<file path="src/rtl/stepdown_seq_ctrl_if.sv">
// Control and status bundle of the step-down sequencer.
// There is no valid/ready pair. The controller samples every input on each
// rising clock edge. Every output changes only on a rising edge or on reset.
// mst_state and drv_state give a read-only view of the two FSMs.
interface stepdown_seq_ctrl_if;
    logic       en;
    logic       uvlo;
    logic       ocp;
    logic       pwm_in;
    logic       hs_on;
    logic       ls_on;
    logic [7:0] ss_ref;
    logic       pgood;
    logic       fault;
    logic [7:0] fault_cnt;
    logic [1:0] mst_state;
    logic [2:0] drv_state;

    modport master (
        output en, uvlo, ocp, pwm_in,
        input  hs_on, ls_on, ss_ref, pgood, fault, fault_cnt, mst_state, drv_state
    );

    modport slave (
        input  en, uvlo, ocp, pwm_in,
        output hs_on, ls_on, ss_ref, pgood, fault, fault_cnt, mst_state, drv_state
    );
endinterface

</file>
<file path="src/rtl/stepdown_seq_ctrl.sv">
// Step-down converter sequencer. It has a master FSM (idle / soft-start /
// run / hiccup) and a gate-driver FSM that puts dead time between the
// high-side and low-side gate enables. Every output comes from a flop.
module stepdown_seq_ctrl #(
    parameter int DT_CYCLES     = 4,
    parameter int SS_DIV        = 16,
    parameter int HICCUP_CYCLES = 1024
) (
    input  logic               CLK,
    input  logic               RST,
    input  logic               CELV,
    input  logic               CELG,
    input  logic               SUB,
    stepdown_seq_ctrl_if.slave bus
);
    typedef enum logic [1:0] {
        M_IDLE  = 2'd0,
        M_SS    = 2'd1,
        M_RUN   = 2'd2,
        M_FAULT = 2'd3
    } mst_e;

    typedef enum logic [2:0] {
        D_OFF   = 3'd0,
        D_LS    = 3'd1,
        D_DT_LH = 3'd2,
        D_HS    = 3'd3,
        D_DT_HL = 3'd4
    } drv_e;

    localparam logic [3:0]  DT_LOAD  = 4'(DT_CYCLES - 1);
    localparam logic [7:0]  SS_LAST  = 8'(SS_DIV - 1);
    localparam logic [15:0] HIC_LAST = 16'(HICCUP_CYCLES - 1);

    mst_e        mst_q, mst_d;
    drv_e        drv_q, drv_d;
    logic [7:0]  ps_q, ps_d;
    logic [7:0]  ss_ref_q, ss_ref_d;
    logic [15:0] hic_q, hic_d;
    logic [3:0]  dt_q, dt_d;
    logic [7:0]  fault_cnt_q, fault_cnt_d;
    logic        hs_on_q, hs_on_d;
    logic        ls_on_q, ls_on_d;
    logic        pgood_q, pgood_d;
    logic        fault_q, fault_d;

    logic kill;
    logic ss_step;
    logic drv_force;
    logic unused_supply;

    // The supply and substrate pins have no logic function.
    assign unused_supply = ^{CELV, CELG, SUB};

    // Disable or undervoltage overrides everything else, including an OCP trip.
    assign kill    = !bus.en || bus.uvlo;
    assign ss_step = (ps_q == SS_LAST);

    // The driver stays OFF while the master is inactive in the current or next
    // cycle. So an OCP trip or a disable drops the gates on the edge that samples it.
    assign drv_force = (mst_q == M_IDLE) || (mst_q == M_FAULT) ||
                       (mst_d == M_IDLE) || (mst_d == M_FAULT);

    // State register: all flops, asynchronous active-high reset.
    always_ff @(posedge CLK or posedge RST) begin
        if (RST) begin
            mst_q       <= M_IDLE;
            drv_q       <= D_OFF;
            ps_q        <= '0;
            ss_ref_q    <= '0;
            hic_q       <= '0;
            dt_q        <= '0;
            fault_cnt_q <= '0;
            hs_on_q     <= 1'b0;
            ls_on_q     <= 1'b0;
            pgood_q     <= 1'b0;
            fault_q     <= 1'b0;
        end else begin
            mst_q       <= mst_d;
            drv_q       <= drv_d;
            ps_q        <= ps_d;
            ss_ref_q    <= ss_ref_d;
            hic_q       <= hic_d;
            dt_q        <= dt_d;
            fault_cnt_q <= fault_cnt_d;
            hs_on_q     <= hs_on_d;
            ls_on_q     <= ls_on_d;
            pgood_q     <= pgood_d;
            fault_q     <= fault_d;
        end
    end

    // Master next state: soft-start ramp, OCP trip, hiccup hold-off.
    always_comb begin
        mst_d       = mst_q;
        ps_d        = ps_q;
        ss_ref_d    = ss_ref_q;
        hic_d       = hic_q;
        fault_cnt_d = fault_cnt_q;
        if (kill) begin
            mst_d    = M_IDLE;
            ps_d     = '0;
            ss_ref_d = '0;
            hic_d    = '0;
        end else begin
            case (mst_q)
                M_IDLE: begin
                    mst_d    = M_SS;
                    ps_d     = '0;
                    ss_ref_d = '0;
                end
                M_SS, M_RUN: begin
                    if (bus.ocp) begin
                        mst_d    = M_FAULT;
                        ps_d     = '0;
                        ss_ref_d = '0;
                        hic_d    = '0;
                        if (fault_cnt_q != 8'hFF) begin
                            fault_cnt_d = fault_cnt_q + 8'd1;
                        end
                    end else if (mst_q == M_SS) begin
                        if (ss_step) begin
                            ps_d = '0;
                            // At full scale the step edge hands over to RUN instead of wrapping.
                            if (ss_ref_q == 8'hFF) begin
                                mst_d = M_RUN;
                            end else begin
                                ss_ref_d = ss_ref_q + 8'd1;
                            end
                        end else begin
                            ps_d = ps_q + 8'd1;
                        end
                    end
                end
                M_FAULT: begin
                    if (hic_q == HIC_LAST) begin
                        mst_d = M_SS;
                        hic_d = '0;
                        ps_d  = '0;
                    end else begin
                        hic_d = hic_q + 16'd1;
                    end
                end
                default: mst_d = M_IDLE;
            endcase
        end
    end

    // Driver next state: dead time is inserted on every change of gate side.
    always_comb begin
        drv_d = drv_q;
        dt_d  = dt_q;
        if (drv_force) begin
            drv_d = D_OFF;
            dt_d  = '0;
        end else begin
            case (drv_q)
                D_OFF: begin
                    if (bus.pwm_in) begin
                        drv_d = D_DT_LH;
                        dt_d  = DT_LOAD;
                    end else begin
                        drv_d = D_LS;
                    end
                end
                D_LS: begin
                    if (bus.pwm_in) begin
                        drv_d = D_DT_LH;
                        dt_d  = DT_LOAD;
                    end
                end
                D_DT_LH: begin
                    if (dt_q == 4'd0) begin
                        drv_d = bus.pwm_in ? D_HS : D_LS;
                    end else begin
                        dt_d = dt_q - 4'd1;
                    end
                end
                D_HS: begin
                    if (!bus.pwm_in) begin
                        drv_d = D_DT_HL;
                        dt_d  = DT_LOAD;
                    end
                end
                D_DT_HL: begin
                    if (dt_q == 4'd0) begin
                        if (bus.pwm_in) begin
                            drv_d = D_DT_LH;
                            dt_d  = DT_LOAD;
                        end else begin
                            drv_d = D_LS;
                        end
                    end else begin
                        dt_d = dt_q - 4'd1;
                    end
                end
                default: drv_d = D_OFF;
            endcase
        end
    end

    // Output decode: outputs follow the next states and are registered, so no decode glitches reach the pins.
    always_comb begin
        hs_on_d = (drv_d == D_HS);
        ls_on_d = (drv_d == D_LS);
        pgood_d = (mst_d == M_RUN);
        fault_d = (mst_d == M_FAULT);
    end

    assign bus.hs_on     = hs_on_q;
    assign bus.ls_on     = ls_on_q;
    assign bus.ss_ref    = ss_ref_q;
    assign bus.pgood     = pgood_q;
    assign bus.fault     = fault_q;
    assign bus.fault_cnt = fault_cnt_q;
    assign bus.mst_state = mst_q;
    assign bus.drv_state = drv_q;
endmodule

</file>
<file path="src/flat_wrapper.sv">
// flat-port wrapper written by rule: the top's interface ports become plain ports
module stepdown_seq_ctrl_flat 
#(
    parameter int DT_CYCLES     = 4,
    parameter int SS_DIV        = 16,
    parameter int HICCUP_CYCLES = 1024
)
  (CLK, RST, CELV, CELG, SUB, bus_en, bus_uvlo, bus_ocp, bus_pwm_in, bus_hs_on, bus_ls_on, bus_ss_ref, bus_pgood, bus_fault, bus_fault_cnt, bus_mst_state, bus_drv_state);
  stepdown_seq_ctrl_if bus_i ();
  input  logic CLK;
  input  logic RST;
  input  logic CELV;
  input  logic CELG;
  input  logic SUB;
  input wire logic [$bits(bus_i.en)-1:0] bus_en;
  input wire logic [$bits(bus_i.uvlo)-1:0] bus_uvlo;
  input wire logic [$bits(bus_i.ocp)-1:0] bus_ocp;
  input wire logic [$bits(bus_i.pwm_in)-1:0] bus_pwm_in;
  output wire logic [$bits(bus_i.hs_on)-1:0] bus_hs_on;
  output wire logic [$bits(bus_i.ls_on)-1:0] bus_ls_on;
  output wire logic [$bits(bus_i.ss_ref)-1:0] bus_ss_ref;
  output wire logic [$bits(bus_i.pgood)-1:0] bus_pgood;
  output wire logic [$bits(bus_i.fault)-1:0] bus_fault;
  output wire logic [$bits(bus_i.fault_cnt)-1:0] bus_fault_cnt;
  output wire logic [$bits(bus_i.mst_state)-1:0] bus_mst_state;
  output wire logic [$bits(bus_i.drv_state)-1:0] bus_drv_state;
  assign bus_i.en = bus_en;
  assign bus_i.uvlo = bus_uvlo;
  assign bus_i.ocp = bus_ocp;
  assign bus_i.pwm_in = bus_pwm_in;
  assign bus_hs_on = bus_i.hs_on;
  assign bus_ls_on = bus_i.ls_on;
  assign bus_ss_ref = bus_i.ss_ref;
  assign bus_pgood = bus_i.pgood;
  assign bus_fault = bus_i.fault;
  assign bus_fault_cnt = bus_i.fault_cnt;
  assign bus_mst_state = bus_i.mst_state;
  assign bus_drv_state = bus_i.drv_state;
  stepdown_seq_ctrl #(.DT_CYCLES(DT_CYCLES), .SS_DIV(SS_DIV), .HICCUP_CYCLES(HICCUP_CYCLES)) u_core (.CLK(CLK), .RST(RST), .CELV(CELV), .CELG(CELG), .SUB(SUB), .bus(bus_i));
endmodule
</file>
<file path="config.mk">
export PLATFORM = ihp-sg13g2
export DESIGN_NAME = stepdown_seq_ctrl_flat
export DESIGN_NICKNAME = d
export VERILOG_FILES = /design/src/rtl/stepdown_seq_ctrl_if.sv /design/src/rtl/stepdown_seq_ctrl.sv /design/src/flat_wrapper.sv
export SDC_FILE = /design/constraint.sdc
export NUM_CORES = 1
export LEC_CHECK = 0
export CORE_ASPECT_RATIO = 0.9
export CORE_MARGIN = 25
export CORE_UTILIZATION = 46
export CTS_BUF_LIST = sg13g2_buf_8
export CTS_CLUSTER_DIAMETER = 200
export DETAILED_ROUTE_END_ITERATION = 8
export DONT_BUFFER_PORTS = 1
export MAX_ROUTING_LAYER = Metal4
export SLEW_MARGIN = 20
export SYNTH_ARGS = -nofsm -noshare
export SYNTH_HDL_FRONTEND = slang
export SYNTH_SLANG_ARGS = --single-unit
</file>
<file path="constraint.sdc">
create_clock -name CLK -period 1.7 [get_ports CLK]
set_input_delay 0 -clock CLK [delete_from_list [all_inputs] [get_ports CLK]]
set_output_delay 0 -clock CLK [all_outputs]
set_load 0.03 [all_outputs]
</file>
### Word level (Yosys, flattened, before mapping)

Index checks and enable logic that the tools add are counted.

| operators by class | value |
|---|---|
| $add $sub $neg | 5 |
| equality and inequality tests | 22 |
| mux-type cells | 37 |
| bitwise logic cells | 1 |
| reductions and logical operators | 19 |

Operator list:

| kind | number |
|---|---|
| 8-bit two-way mux | 10 |
| 16-bit two-way mux | 3 |
| 16-bit one-hot mux with 2 select lines | 1 |
| 8-bit by 1-bit adder with 8-bit output (second input constant) | 3 |
| 8-bit one-hot mux with 3 select lines | 1 |
| 4-bit two-way mux | 5 |
| 16-bit by 1-bit adder with 16-bit output (second input constant) | 1 |
| 16-bit by 10-bit == test with 1-bit output (second input constant) | 1 |
| 2-bit two-way mux | 8 |
| 4-bit one-hot mux with 4 select lines | 1 |
| 8-bit one-hot mux with 2 select lines | 1 |
| 3-bit two-way mux | 5 |
| 3-bit one-hot mux with 5 select lines | 1 |
| 3-bit by 2-bit != test with 1-bit output (second input constant) | 4 |
| 3-bit by 2-bit == test with 1-bit output (second input constant) | 3 |
| 2-bit == test (second input constant) | 4 |
| 8-bit by 4-bit == test with 1-bit output (second input constant) | 1 |
| 8-bit == test (second input constant) | 1 |
| 4-bit by 2-bit != test with 1-bit output (second input constant) | 2 |
| 8-bit != test (second input constant) | 1 |
| 4-bit AND reduction | 2 |
| 3-bit by 1-bit == test with 1-bit output (second input constant) | 2 |
| 2-bit one-hot mux with 3 select lines | 1 |
| 3-bit nonzero test | 2 |
| 14 further kinds | 20 |

| word-level totals | value |
|---|---|
| bits in registers | 53 |
| output and inout bits | 25 |

### Logic depth before layout (Yosys ltp)

Gate-level depths: netlist of the first run.

| logic depth | value |
|---|---|
| depth in word-level cells | 12 |
| mapped depth | 7 |
| gate-level depth less buffers | 5 |

### Worst setup path after synthesis of the first run

Ideal clock, no wire load.

| timing path | value |
|---|---|
| kind | reg2reg |
| from | reg u_core.mst_q[0], in the netlist u_core.bus.mst_state[0] |
| to | reg u_core.hic_q[6] |
| setup time | 0.122 ns |
| arrival | 1.144 ns |
| data required time | 1.578 ns |
| slack | 0.434 ns |
| stages on the path, launching flop included | 8 |
| cell sequence | dfrbpq_1 > buf_1 > a21oi_1 > o21ai_1 > buf_2 > nand4_1 > xor2_1 > nor2_1 |

| between the ends | value |
|---|---|
| cells in the longest elaborated chain, start to end | 4 |
| elaborated cells between the ends (all ways) | 9 |
| those cells by class | eq/ne: 4; mux: 2; reduce/logical: 3 |

Ends and longest elaborated chain:

| what | line | source |
|---|---|---|
| start: declaration | stepdown_seq_ctrl.sv:35 | `mst_e mst_q, mst_d;` |
| start signal: assignment | stepdown_seq_ctrl.sv:79 | `mst_q <= mst_d;` |
| 2-bit == test or 2-bit by 1-bit == test with 1-bit output (tied branches) | stepdown_seq_ctrl.sv:106 | `case (mst_q)` |
| 2-bit OR reduction | stepdown_seq_ctrl.sv:106 |  |
| 16-bit one-hot mux with 2 select lines, or another cell as far along | stepdown_seq_ctrl.sv:106 |  |
| 16-bit two-way mux or 2-bit AND reduction (tied branches) | n/a |  |
| end signal: assignment | stepdown_seq_ctrl.sv:83 | `hic_q <= hic_d;` |
| end: declaration | stepdown_seq_ctrl.sv:39 | `logic [15:0] hic_q, hic_d;` |

Parallel ways exist; a longest one is shown, timed or not.
A chain may end at the register's enable or synchronous reset.

### Worst setup path after layout of the first run

| timing path | value |
|---|---|
| from | reg u_core.hic_q[3] |
| to | reg u_core.ps_q[5] |

| between the ends | value |
|---|---|
| cells in the longest elaborated chain, start to end | 3 |

Ends and longest elaborated chain:

| what | line | source |
|---|---|---|
| 16-bit by 10-bit == test with 1-bit output | stepdown_seq_ctrl.sv:136 | `if (hic_q == HIC_LAST) begin` |
| 3-bit by 2-bit != test with 1-bit output (no source line) | n/a |  |
| 2-bit AND reduction (no source line) | n/a |  |
| end signal: assignment | stepdown_seq_ctrl.sv:81 | `ps_q <= ps_d;` |
| end: declaration | stepdown_seq_ctrl.sv:37 | `logic [7:0] ps_q, ps_d;` |

No other way between the ends.

==> impl_metrics.tcl, run 1 <==
set metrics [dict create \
    outcome "finished, final reports clean" \
    synth_top_area_share_pct 48.3 \
    vias_per_cell 6.79 \
    drive_above_1_share_pct 4.01 \
    gpl.final_weighted_congestion 0.602 \
    power_density_nw_per_um2 456 \
    die_x_um 164 \
    post_synthesis_net_count 356 \
    grt_pass1_vias 2528 \
    cp-start-kind "flip-flop" \
    antenna_found_initial 0 \
    synth_area_per_cell_um2 15.5 \
    ant_nets 0 \
    initial_core_utilization_pct 48.3 \
    finalSetupViolations 0 \
    drt_drc_violations_left 0 \
    grt_first_pass_wirelength_um 15300 \
    timing.critical_path.cells "nand4_1, nor4_2, a21oi_2, buf_1, or3_1, a21oi_1" \
    synthToLayoutAreaGrowth_pct 6.54 \
    period_minus_slack_ps 1430 \
    maximum_number_of_pins_on_one_net_before_global_route_repair 12 \
    seq_area_frac_synth_pct 48.3 \
    initialDrtViolationCount 151 \
    place_area_um2 5470 \
    finalHoldViolations 0 \
    syn-instance-count 347 \
    drt_pre_antenna_iters 4 \
    cts_post_setup_buffers_inserted 0 \
    timing.slew.headroom_pct 82.9 \
    tap_cells 0 \
    timing.critical_path.arrival_ps 1470 \
    final_nets 382 \
    critPathKind "reg2reg" \
    globalRouteOverflowTotal 0 \
    leakage_uw 0.360 \
    worst_hold_path_type "in2reg" \
    synth_warnings 1 \
    finalCritPeriodShare_pct 84.2 \
    clock_latency_on_the_worst_skew_pair_ps 180 \
    synth-main-ff-cell "dfrbpq_1" \
    placement.io_buffers 0 \
    finalMaxSlewViolations 0 \
    dr_wl_metal4_um 119 \
    setup_tns_ps 0 \
    peakVddDrop_v 0.00587 \
    timing.fmax_mhz 699 \
    numCtsBuffers 9 \
    drt_wl_total_um 9290 \
    number_of_rows_in_the_core_area 26 \
    cp.required_ps 1740 \
    vias 2540 \
    synth_top_cell_by_area "dfrbpq_1" \
    max-cap-violations 0 \
    post_cts.resized_instances 0 \
    metal2_length_um 4650 \
    antenna-diode-count 0 \
    timing.critical_path.to_type "flip-flop" \
    clkSinkCount 53 \
    critical-path-slowest-cell "nor4_2" \
    slowest_delay_ps 310 \
    placeableCoreArea_um2 11100 \
    fin_area_um2 5730 \
    cts_tree "done" \
    yosys_register_bits 53 \
    clock_skew_ps 4.08 \
    tightest_slew_ps 429 \
    cts_root_buf "buf_8" \
    cts.reportedPaths.clkPinSlew_ps 30 \
    grt_setup_unrepaired "no" \
    post_cts_hold_buffer_count 2 \
    die-height_um 153 \
    fanout_violations 0 \
    crit_path_max_fanout 7 \
    dp.final_hpwl_um 6890 \
    wl_per_cell_um 24.8 \
    ys_top_cells_by_area "dfrbpq_1 48%, a21oi_1 4.9%, nor2_1 4.7%" \
    io_pins 34 \
    clock_tree.htree_level_count 3 \
    ctsLongestPathBuffers 2 \
    metal3WireLength_um 4520 \
    mappedNetlistArea_um2 5380 \
    global_route.usage.total_pct 7.22 \
    die_area_um2 25000 \
    yosys.cell_types.count 30 \
]
==> area by class of cell <==
class                           instances  area, µm²
Sequential cell                        53       2600
Multi-Input combinational cell        267       2600
Timing Repair Buffer                   29        234
Clock inverter                          3       16.3
Inverter                               13       70.8
Clock buffer                            9        212
Fill cell                             639       5400
==> stage by stage <==
step	total power, µW	utilization (%)	setup slack (ps)	hold WS, ps	cells
final	2610	51.5	269	12.1	374
after global routing	2690	51.5	66.6	13.0	374
after global placement	1920	49.1	326	66.7	360
after detailed placement	1930	49.1	284	65.7	360
after floorplan	1890	-	434	208	347
after CTS	2630	51.5	265	2.90	374
==> per-layer routing <==
layer | global-route usage (%) | vias to the layer above | part of all wire (%)
Metal1 | - | 1323 | -
Metal2 | 11.9 | 1178 | 50
Metal3 | 9.24 | 39 | 49
Metal4 | 0 | 0 | 1.3
Metal5 | - | - | 0
==> layout by cell type, fill, tap and decap left out, drive strengths merged <==
cell type	instances
dfrbpq	53
buf	36
nor2	35
nand2	34
a21oi	30
o21ai	27
nand3	18
nor3	17
inv	16
nand4	15
or3	12
and2	10
nor2b	10
nor4	10
nand2b	9
xor2	9
a21o	8
xnor2	6
a22oi	4
and4	3
mux2	3
and3	2
or4	2
dlygate4sd3	2
a221oi	1
nand3b	1
or2	1
==> critical path, delay by kind of cell (launching register included) <==
kind                   cells  cell delay [ps]
flip-flops                 1              220
AND/OR/NAND/NOR            3              650
buffers and inverters      1              160
AO/OA/AOI/OAI              2              270
==> power by group <==
group	internal (µW)	switching, µW	total, µW
clock	395	304	700
sequential	1740	70.0	1810
combinational	38.9	64.3	103
==> final timing paths <==
| path | slack (ps) | end | startpoint | cells after the start |
|---|---|---|---|---|
| worst max-delay path | 270 | u_core.ps_q[5] | u_core.hic_q[3] | 6 |
| worst min-delay path | 10 | u_core.dt_q[3] | bus_ocp | 3 |
| worst max register to register | 270 | u_core.ps_q[5] | u_core.hic_q[3] | 6 |
| worst min register to register | 310 | u_core.hic_q[14] | u_core.hic_q[14] | 1 |
| max in group asynchronous | 1140 | u_core.hic_q[5] | RST | 3 |
| min in group asynchronous | 40 | u_core.bus.fault | RST | 1 |
==> flip-flops by register name, summed over array words and instances (netlist names) <==
register	flops
u_core.hic_q	16
u_core.bus.fault	1
u_core.dt_q	4
u_core.bus.ss_ref	8
u_core.bus.pgood	1
u_core.bus.hs_on	1
u_core.bus.fault_cnt	8
u_core.ps_q	8
u_core.bus.drv_state	3
u_core.bus.ls_on	1
u_core.bus.mst_state	2
==> synthesized netlist by cell type, drive strengths merged (3+ instances only) <==
master  instances
nor3           17
and2           10
xnor2           6
inv            13
a21o            8
buf            14
mux2            3
nor2           35
or3            12
nor4           10
nor2b          10
nand2b          9
o21ai          27
dfrbpq         53
and4            3
nand2          34
nand4          15
xor2            9
nand3          18
a21oi          30
a22oi           4
==> kinds of logic (layout without fill, tap and decap cells) <==
kind of cell | count (synthesis) | count (layout) | share of synthesized area, %
flops | 53 | 53 | 48.3
simple gates | 179 | 179 | 30.6
compound gates | 70 | 70 | 12.7
mux | 3 | 3 | 1.01
xor+xnor | 15 | 15 | 4.05
buf+inv | 27 | 54 | 3.37
No activity file was read; power rests on OpenSTA's default activity.
==> run 2, diff against run 1 <==
--- a/config.mk
+++ b/config.mk
@@ -5,6 +5,7 @@
 export SDC_FILE = /design/constraint.sdc
 export NUM_CORES = 1
 export LEC_CHECK = 0
+export ABC_AREA = 1
 export CORE_ASPECT_RATIO = 0.9
 export CORE_MARGIN = 25
 export CORE_UTILIZATION = 46
@@ -13,6 +14,7 @@
 export DETAILED_ROUTE_END_ITERATION = 8
 export DONT_BUFFER_PORTS = 1
 export MAX_ROUTING_LAYER = Metal4
+export PLACE_DENSITY = 0.65
 export SLEW_MARGIN = 20
 export SYNTH_ARGS = -nofsm -noshare
 export SYNTH_HDL_FRONTEND = slang
==> constraint.sdc (replaced) <==
create_clock -name CLK -period 1.3 [get_ports CLK]
set_input_delay 0 -clock CLK [delete_from_list [all_inputs] [get_ports CLK]]
set_output_delay 0 -clock CLK [all_outputs]
set_load 0.03 [all_outputs]
==> impl_metrics.tcl, run 2 <==
set metrics [dict create \
    outcome "finished, final reports clean" \
    fanout_violations 0 \
    filler_cell_count 605 \
    critical-path-slowest-cell "dfrbpq_2" \
    maximum_number_of_pins_on_one_net_before_global_route_repair 9 \
    tap_cells 0 \
    synth_top_cell_by_area "dfrbpq_1" \
    antenna_found_initial 0 \
    swShare_pct 16.9 \
    crit_top_cell "nor2_2" \
    timing.critical_path.arrival_ps 1240 \
    dp.final_hpwl_um 6520 \
    critPathKind "reg2reg" \
    synthMostInstantiatedCell "dfrbpq_1" \
    synth_warnings 1 \
    ys_top_cells_by_area "dfrbpq_1 51%, o21ai_1 5.4%, nor2_1 5.3%" \
    cp.required_ps 1350 \
    drt_wl_total_um 8410 \
    cts_tree "done" \
    power_density_nw_per_um2 603 \
    tightest_slew_ps 222 \
    placement.io_buffers 0 \
    io_pins 34 \
    die_x_um 161 \
    fin_area_um2 5820 \
    pwr-share-seq_pct 66.9 \
    finalCritPeriodShare_pct 91.9 \
    worst_path_dominant_cell_family "simple AND/OR/NAND/NOR gates" \
    yosys.cell_types.count 27 \
    synth_area_per_cell_um2 15.1 \
    clock_latency_on_the_worst_skew_pair_ps 170 \
    synth_top_area_share_pct 51.2 \
    register_area_um2 2610 \
    numCtsBuffers 9 \
    multi_input_comb_area_um2 2170 \
    finalSetupViolations 0 \
    clock_tree.htree_level_count 3 \
    initialDrtViolationCount 101 \
    cp-start-kind "flip-flop" \
    cellInternalPower_uw 2920 \
    p_sw_uw 593 \
    gpl.final_weighted_congestion 0.610 \
    combinationalPowerShare_pct 7.8 \
    synth-main-ff-cell "dfrbpq_1" \
    final-instance-count-excl-fill 408 \
    regMostFlops "u_core.hic_q" \
    wl_per_cell_um 20.6 \
    drt_pre_antenna_iters 4 \
    critPathBufInv 3 \
    post_synthesis_net_count 346 \
    globalRouteOverflowTotal 0 \
    timing.fmax_mhz 837 \
    seq_area_frac_synth_pct 51.2 \
    drt_drc_violations_left 0 \
    worst_hold_path_type "in2reg" \
    drive_above_1_share_pct 16.9 \
    finalHoldViolations 0 \
    period_minus_slack_ps 1200 \
    timing.slew.headroom_pct 91.2 \
    timing.critical_path.to_type "flip-flop" \
    dpl.cell_count 379 \
    cts_root_buf "buf_8" \
    mappedNetlistArea_um2 5070 \
    antenna-diode-count 0 \
    synthToLayoutAreaGrowth_pct 14.8 \
    clkSinkCount 53 \
    yosys_register_bits 53 \
    max-cap-violations 0 \
    grt_first_pass_wirelength_um 13600 \
    finalMaxSlewViolations 0 \
    ctsLongestPathBuffers 2 \
    cts.reportedPaths.clkPinSlew_ps 30 \
    number_of_rows_in_the_core_area 25 \
    global_route.usage.total_pct 6.81 \
    crit_path_max_fanout 6 \
    peakVddDrop_v 0.00944 \
    clock_skew_ps 2.92 \
    grt_pass1_vias 2409 \
    initial_core_utilization_pct 48.9 \
    pwr-share-clk_pct 25.4 \
    largest_reg_flops 16 \
    syn-instance-count 337 \
    placeableCoreArea_um2 10400 \
    die_area_um2 24100 \
    die-height_um 150 \
    most-common-layout-cells "51 x buf_1, 48 x inv_1, 48 x dfrbpq_1" \
    slowest_delay_ps 200 \
    vias_per_cell 5.71 \
    place_area_um2 5350 \
    vias 2329 \
    ant_nets 0 \
    mostFrequentLayoutCell "buf_1" \
    final_nets 416 \
    timing.critical_path.cells "inv_2, nor2_2, nor2_2, nor2_2, nand2_2, buf_2, nor2_2, nor3_2, and2_1, buf_2, o21ai_1" \
    netlist_top_cells_count "53 x dfrbpq_1, 48 x inv_1, 37 x nor2_1" \
    leakage_uw 0.305 \
]
-- run 2: changes by cell type after synthesis, sizes merged, moves of 6 or more --
cell,before,now
inv,13,52
or3,12,0
nor2,35,46
buf,14,4
nor4,10,0
a21o,8,0
a21oi,30,23
and2,10,3
nand2,34,41
nand4,15,9
xor2,9,3
-- run 2: worst paths after layout --
kind                                            to                    start  cells after the start  slack [ps]
max                           u_core.bus.ss_ref[3]  u_core.bus.mst_state[0]                     11         100
min                        u_core.bus.mst_state[0]                  bus_ocp                      2          30
max reg2reg                   u_core.bus.ss_ref[3]  u_core.bus.mst_state[0]                     11         100
min reg2reg                         u_core.dt_q[3]           u_core.dt_q[3]                      2         290
max in group asynchronous  u_core.bus.fault_cnt[1]                      RST                      3         780
min in group asynchronous     u_core.bus.ss_ref[6]                      RST                      1         120
-- run 2: what timing repair did --
item,in CTS,in global routing
endpoints found under the setup margin,3,39
hold buffers,1,0
endpoints found under the hold margin,2,0
gates cloned,0,0
setup buffers,4,12
gates resized for setup,2,29
pin swaps,1,10
-- run 2: routing by layer --
metal   vias up  track usage (%)  routed length [µm]
Metal5        -                -                   0
Metal2     1028             11.0                4120
Metal4        0                0                  76
Metal1     1276                -                   -
Metal3       25             8.80                4210
-- run 2: final cells by class --
cell class / count / share of cell area (%)
clock buffers: 9 / 3.64
clock inverters: 3 / 0.280
inverters: 52 / 5.26
multi-input cells: 228 / 37.2
flip-flops and latches: 53 / 44.7
repair buffers: 63 / 8.85
-- run 2: kinds of logic after synthesis --
kind of cell	Yosys count	synth area share, %
compound gates	55	9.97
xor+xnor	11	3.15
buf+inv	56	7.37
flops	53	51.2
simple gates	162	28.4
-- run 2: metrics by stage --
stage          total power [µW]  setup TNS (ps)  hold WS (ps)  worst slack [ps]  utilization, %
2_1_floorplan              2550               0           145              54.1               -
3_3_place_gp               2620               0           164              46.6            51.5
3_5_place_dp               2630           -38.8           165             -22.3            51.5
4_1_cts                    3530               0          15.1              9.16            54.2
5_1_grt                    3630           -65.0          32.5             -26.6            56.1
6_report                   3510               0          33.7               105            56.1
-- run 2: power groups by stage --
stage	logic, µW	registers (µW)	clock network, µW
after floorplan	121	2430	0
after global placement	258	2360	0
after detailed placement	262	2360	0
after CTS	267	2340	920
after global routing	306	2350	973
final	273	2350	891
==> run 3, diff against run 2 <==
--- a/config.mk
+++ b/config.mk
@@ -13,7 +13,6 @@
 export CTS_CLUSTER_DIAMETER = 200
 export DETAILED_ROUTE_END_ITERATION = 8
 export DONT_BUFFER_PORTS = 1
-export MAX_ROUTING_LAYER = Metal4
 export PLACE_DENSITY = 0.65
 export SLEW_MARGIN = 20
 export SYNTH_ARGS = -nofsm -noshare
==> impl_metrics.tcl, run 3 (synthesis gave the netlist of run 2 again) <==
set metrics [dict create \
    largest_reg_flops 16 \
    crit_path_max_fanout 6 \
    leakage_uw 0.306 \
    placement.io_buffers 0 \
    die-height_um 150 \
    vias 2319 \
    mostFrequentLayoutCell "buf_1" \
    maximum_number_of_pins_on_one_net_before_global_route_repair 9 \
    period_minus_slack_ps 1200 \
    initial_core_utilization_pct 48.9 \
    outcome "finished, final reports clean" \
    number_of_rows_in_the_core_area 25 \
    cts_root_buf "buf_8" \
    final_nets 416 \
    clock_tree.htree_level_count 3 \
    regMostFlops "u_core.hic_q" \
    finalCritPeriodShare_pct 92.2 \
    global_route.usage.total_pct 4.88 \
    die_area_um2 24100 \
    die_x_um 161 \
    fanout_violations 0 \
    dp.final_hpwl_um 6520 \
    finalSetupViolations 0 \
    critPathBufInv 3 \
    grt_pass1_vias 2393 \
    dpl.cell_count 379 \
    critPathKind "reg2reg" \
    drive_above_1_share_pct 16.9 \
    clock_skew_ps 3.56 \
    drt_pre_antenna_iters 4 \
    cp.required_ps 1350 \
    clock_latency_on_the_worst_skew_pair_ps 180 \
    gpl.final_weighted_congestion 0.495 \
    synthToLayoutAreaGrowth_pct 14.8 \
    wl_per_cell_um 20.5 \
    numCtsBuffers 9 \
    timing.fmax_mhz 834 \
    power_density_nw_per_um2 604 \
    most-common-layout-cells "51 x buf_1, 48 x inv_1, 48 x dfrbpq_1" \
    grt_first_pass_wirelength_um 13500 \
    crit_top_cell "nor2_2" \
    cts_tree "done" \
    max-cap-violations 0 \
    worst_path_dominant_cell_family "simple AND/OR/NAND/NOR gates" \
    vias_per_cell 5.68 \
    critical-path-slowest-cell "dfrbpq_1" \
    tightest_slew_ps 221 \
    timing.critical_path.arrival_ps 1240 \
    ant_nets 0 \
    finalHoldViolations 0 \
    cp-start-kind "flip-flop" \
    initialDrtViolationCount 91 \
    globalRouteOverflowTotal 0 \
    peakVddDrop_v 0.00944 \
    post_route_total_power_uw 3520 \
    placeableCoreArea_um2 10400 \
    clkSinkCount 53 \
    drt_drc_violations_left 0 \
    drt_wl_total_um 8360 \
    finalMaxSlewViolations 0 \
    timing.critical_path.to_type "flip-flop" \
    timing.slew.headroom_pct 91.2 \
    io_pins 34 \
    final-instance-count-excl-fill 408 \
    cts.reportedPaths.clkPinSlew_ps 30 \
    timing.critical_path.cells "inv_2, nor2_2, nor2_2, nor2_2, nand2_2, buf_2, nor2_2, nor3_2, and2_1, buf_2, o21ai_1" \
    ctsLongestPathBuffers 2 \
    worst_hold_path_type "in2reg" \
    antenna_found_initial 0 \
    tap_cells 0 \
    grt_setup_unrepaired "no" \
    slowest_delay_ps 210 \
    antenna-diode-count 0 \
]
-- run 3: power breakdown --
group	switching, µW	total (µW)	internal [µW]
combinational	183	272	89.3
clock	379	895	516
sequential	34.3	2350	2310
total	596	3520	2920
-- run 3: final cells by class --
cell class / count / area, µm²
Timing Repair Buffer: 63 / 515
Inverter: 52 / 307
Sequential cell: 53 / 2610
Multi-Input combinational cell: 228 / 2170
Fill cell: 601 / 4560
Clock inverter: 3 / 16.3
Clock buffer: 9 / 212
-- run 3: through the flow --
stage                     area (µm²)  worst slack, ps  setup TNS [ps]  util [%]  hold WS [ps]
after floorplan                 5070             54.1               0         -           145
after global placement          5350             46.6               0      51.5           164
after detailed placement        5350            -22.3           -38.8      51.5           165
after CTS                       5630             9.16               0      54.2          15.1
after global routing            5820             2.82               0      56.1          27.9
final                           5820              101               0      56.1          29.3
-- run 3: worst paths after layout --
check | from | to | slack, ps | cells after the start
min in group asynchronous | RST | u_core.bus.ss_ref[6] | 110 | 1
max | u_core.bus.mst_state[1] | u_core.bus.ss_ref[3] | 100 | 11
min reg2reg | u_core.dt_q[3] | u_core.dt_q[3] | 290 | 2
max reg2reg | u_core.bus.mst_state[1] | u_core.bus.ss_ref[3] | 100 | 11
min | bus_ocp | u_core.bus.mst_state[0] | 30 | 2
max in group asynchronous | RST | u_core.bus.fault_cnt[1] | 780 | 3
-- run 3: what timing repair did --
| action | 4_1_cts | 5_1_grt |
|---|---|---|
| setup endpoints to repair | 3 | 37 |
| gates cloned | 0 | 0 |
| resized for setup | 2 | 29 |
| setup buffers | 4 | 12 |
| pin swaps | 1 | 8 |
| hold buffers | 1 | 0 |
| endpoints found under the hold margin | 2 | 0 |
-- run 3: routing by layer --
metal   up-vias  GRT usage [%]  part of all wire [%]  wire (µm)
Metal1     1275              -                     -          -
Metal4        0              0                   1.3        112
Metal3       23           8.67                    50       4190
Metal2     1021           11.1                    49       4060
Metal5        -              0                     0          0
-- run 3: worst reg2reg max path, stage delays in order (launching register included) --
cell      delay, ps
dfrbpq_1        210
inv_2            60
nor2_2           70
nor2_2           50
nor2_2           70
nand2_2         100
buf_2           110
nor2_2           70
nor3_2           50
and2_1          100
buf_2           100
o21ai_1          90
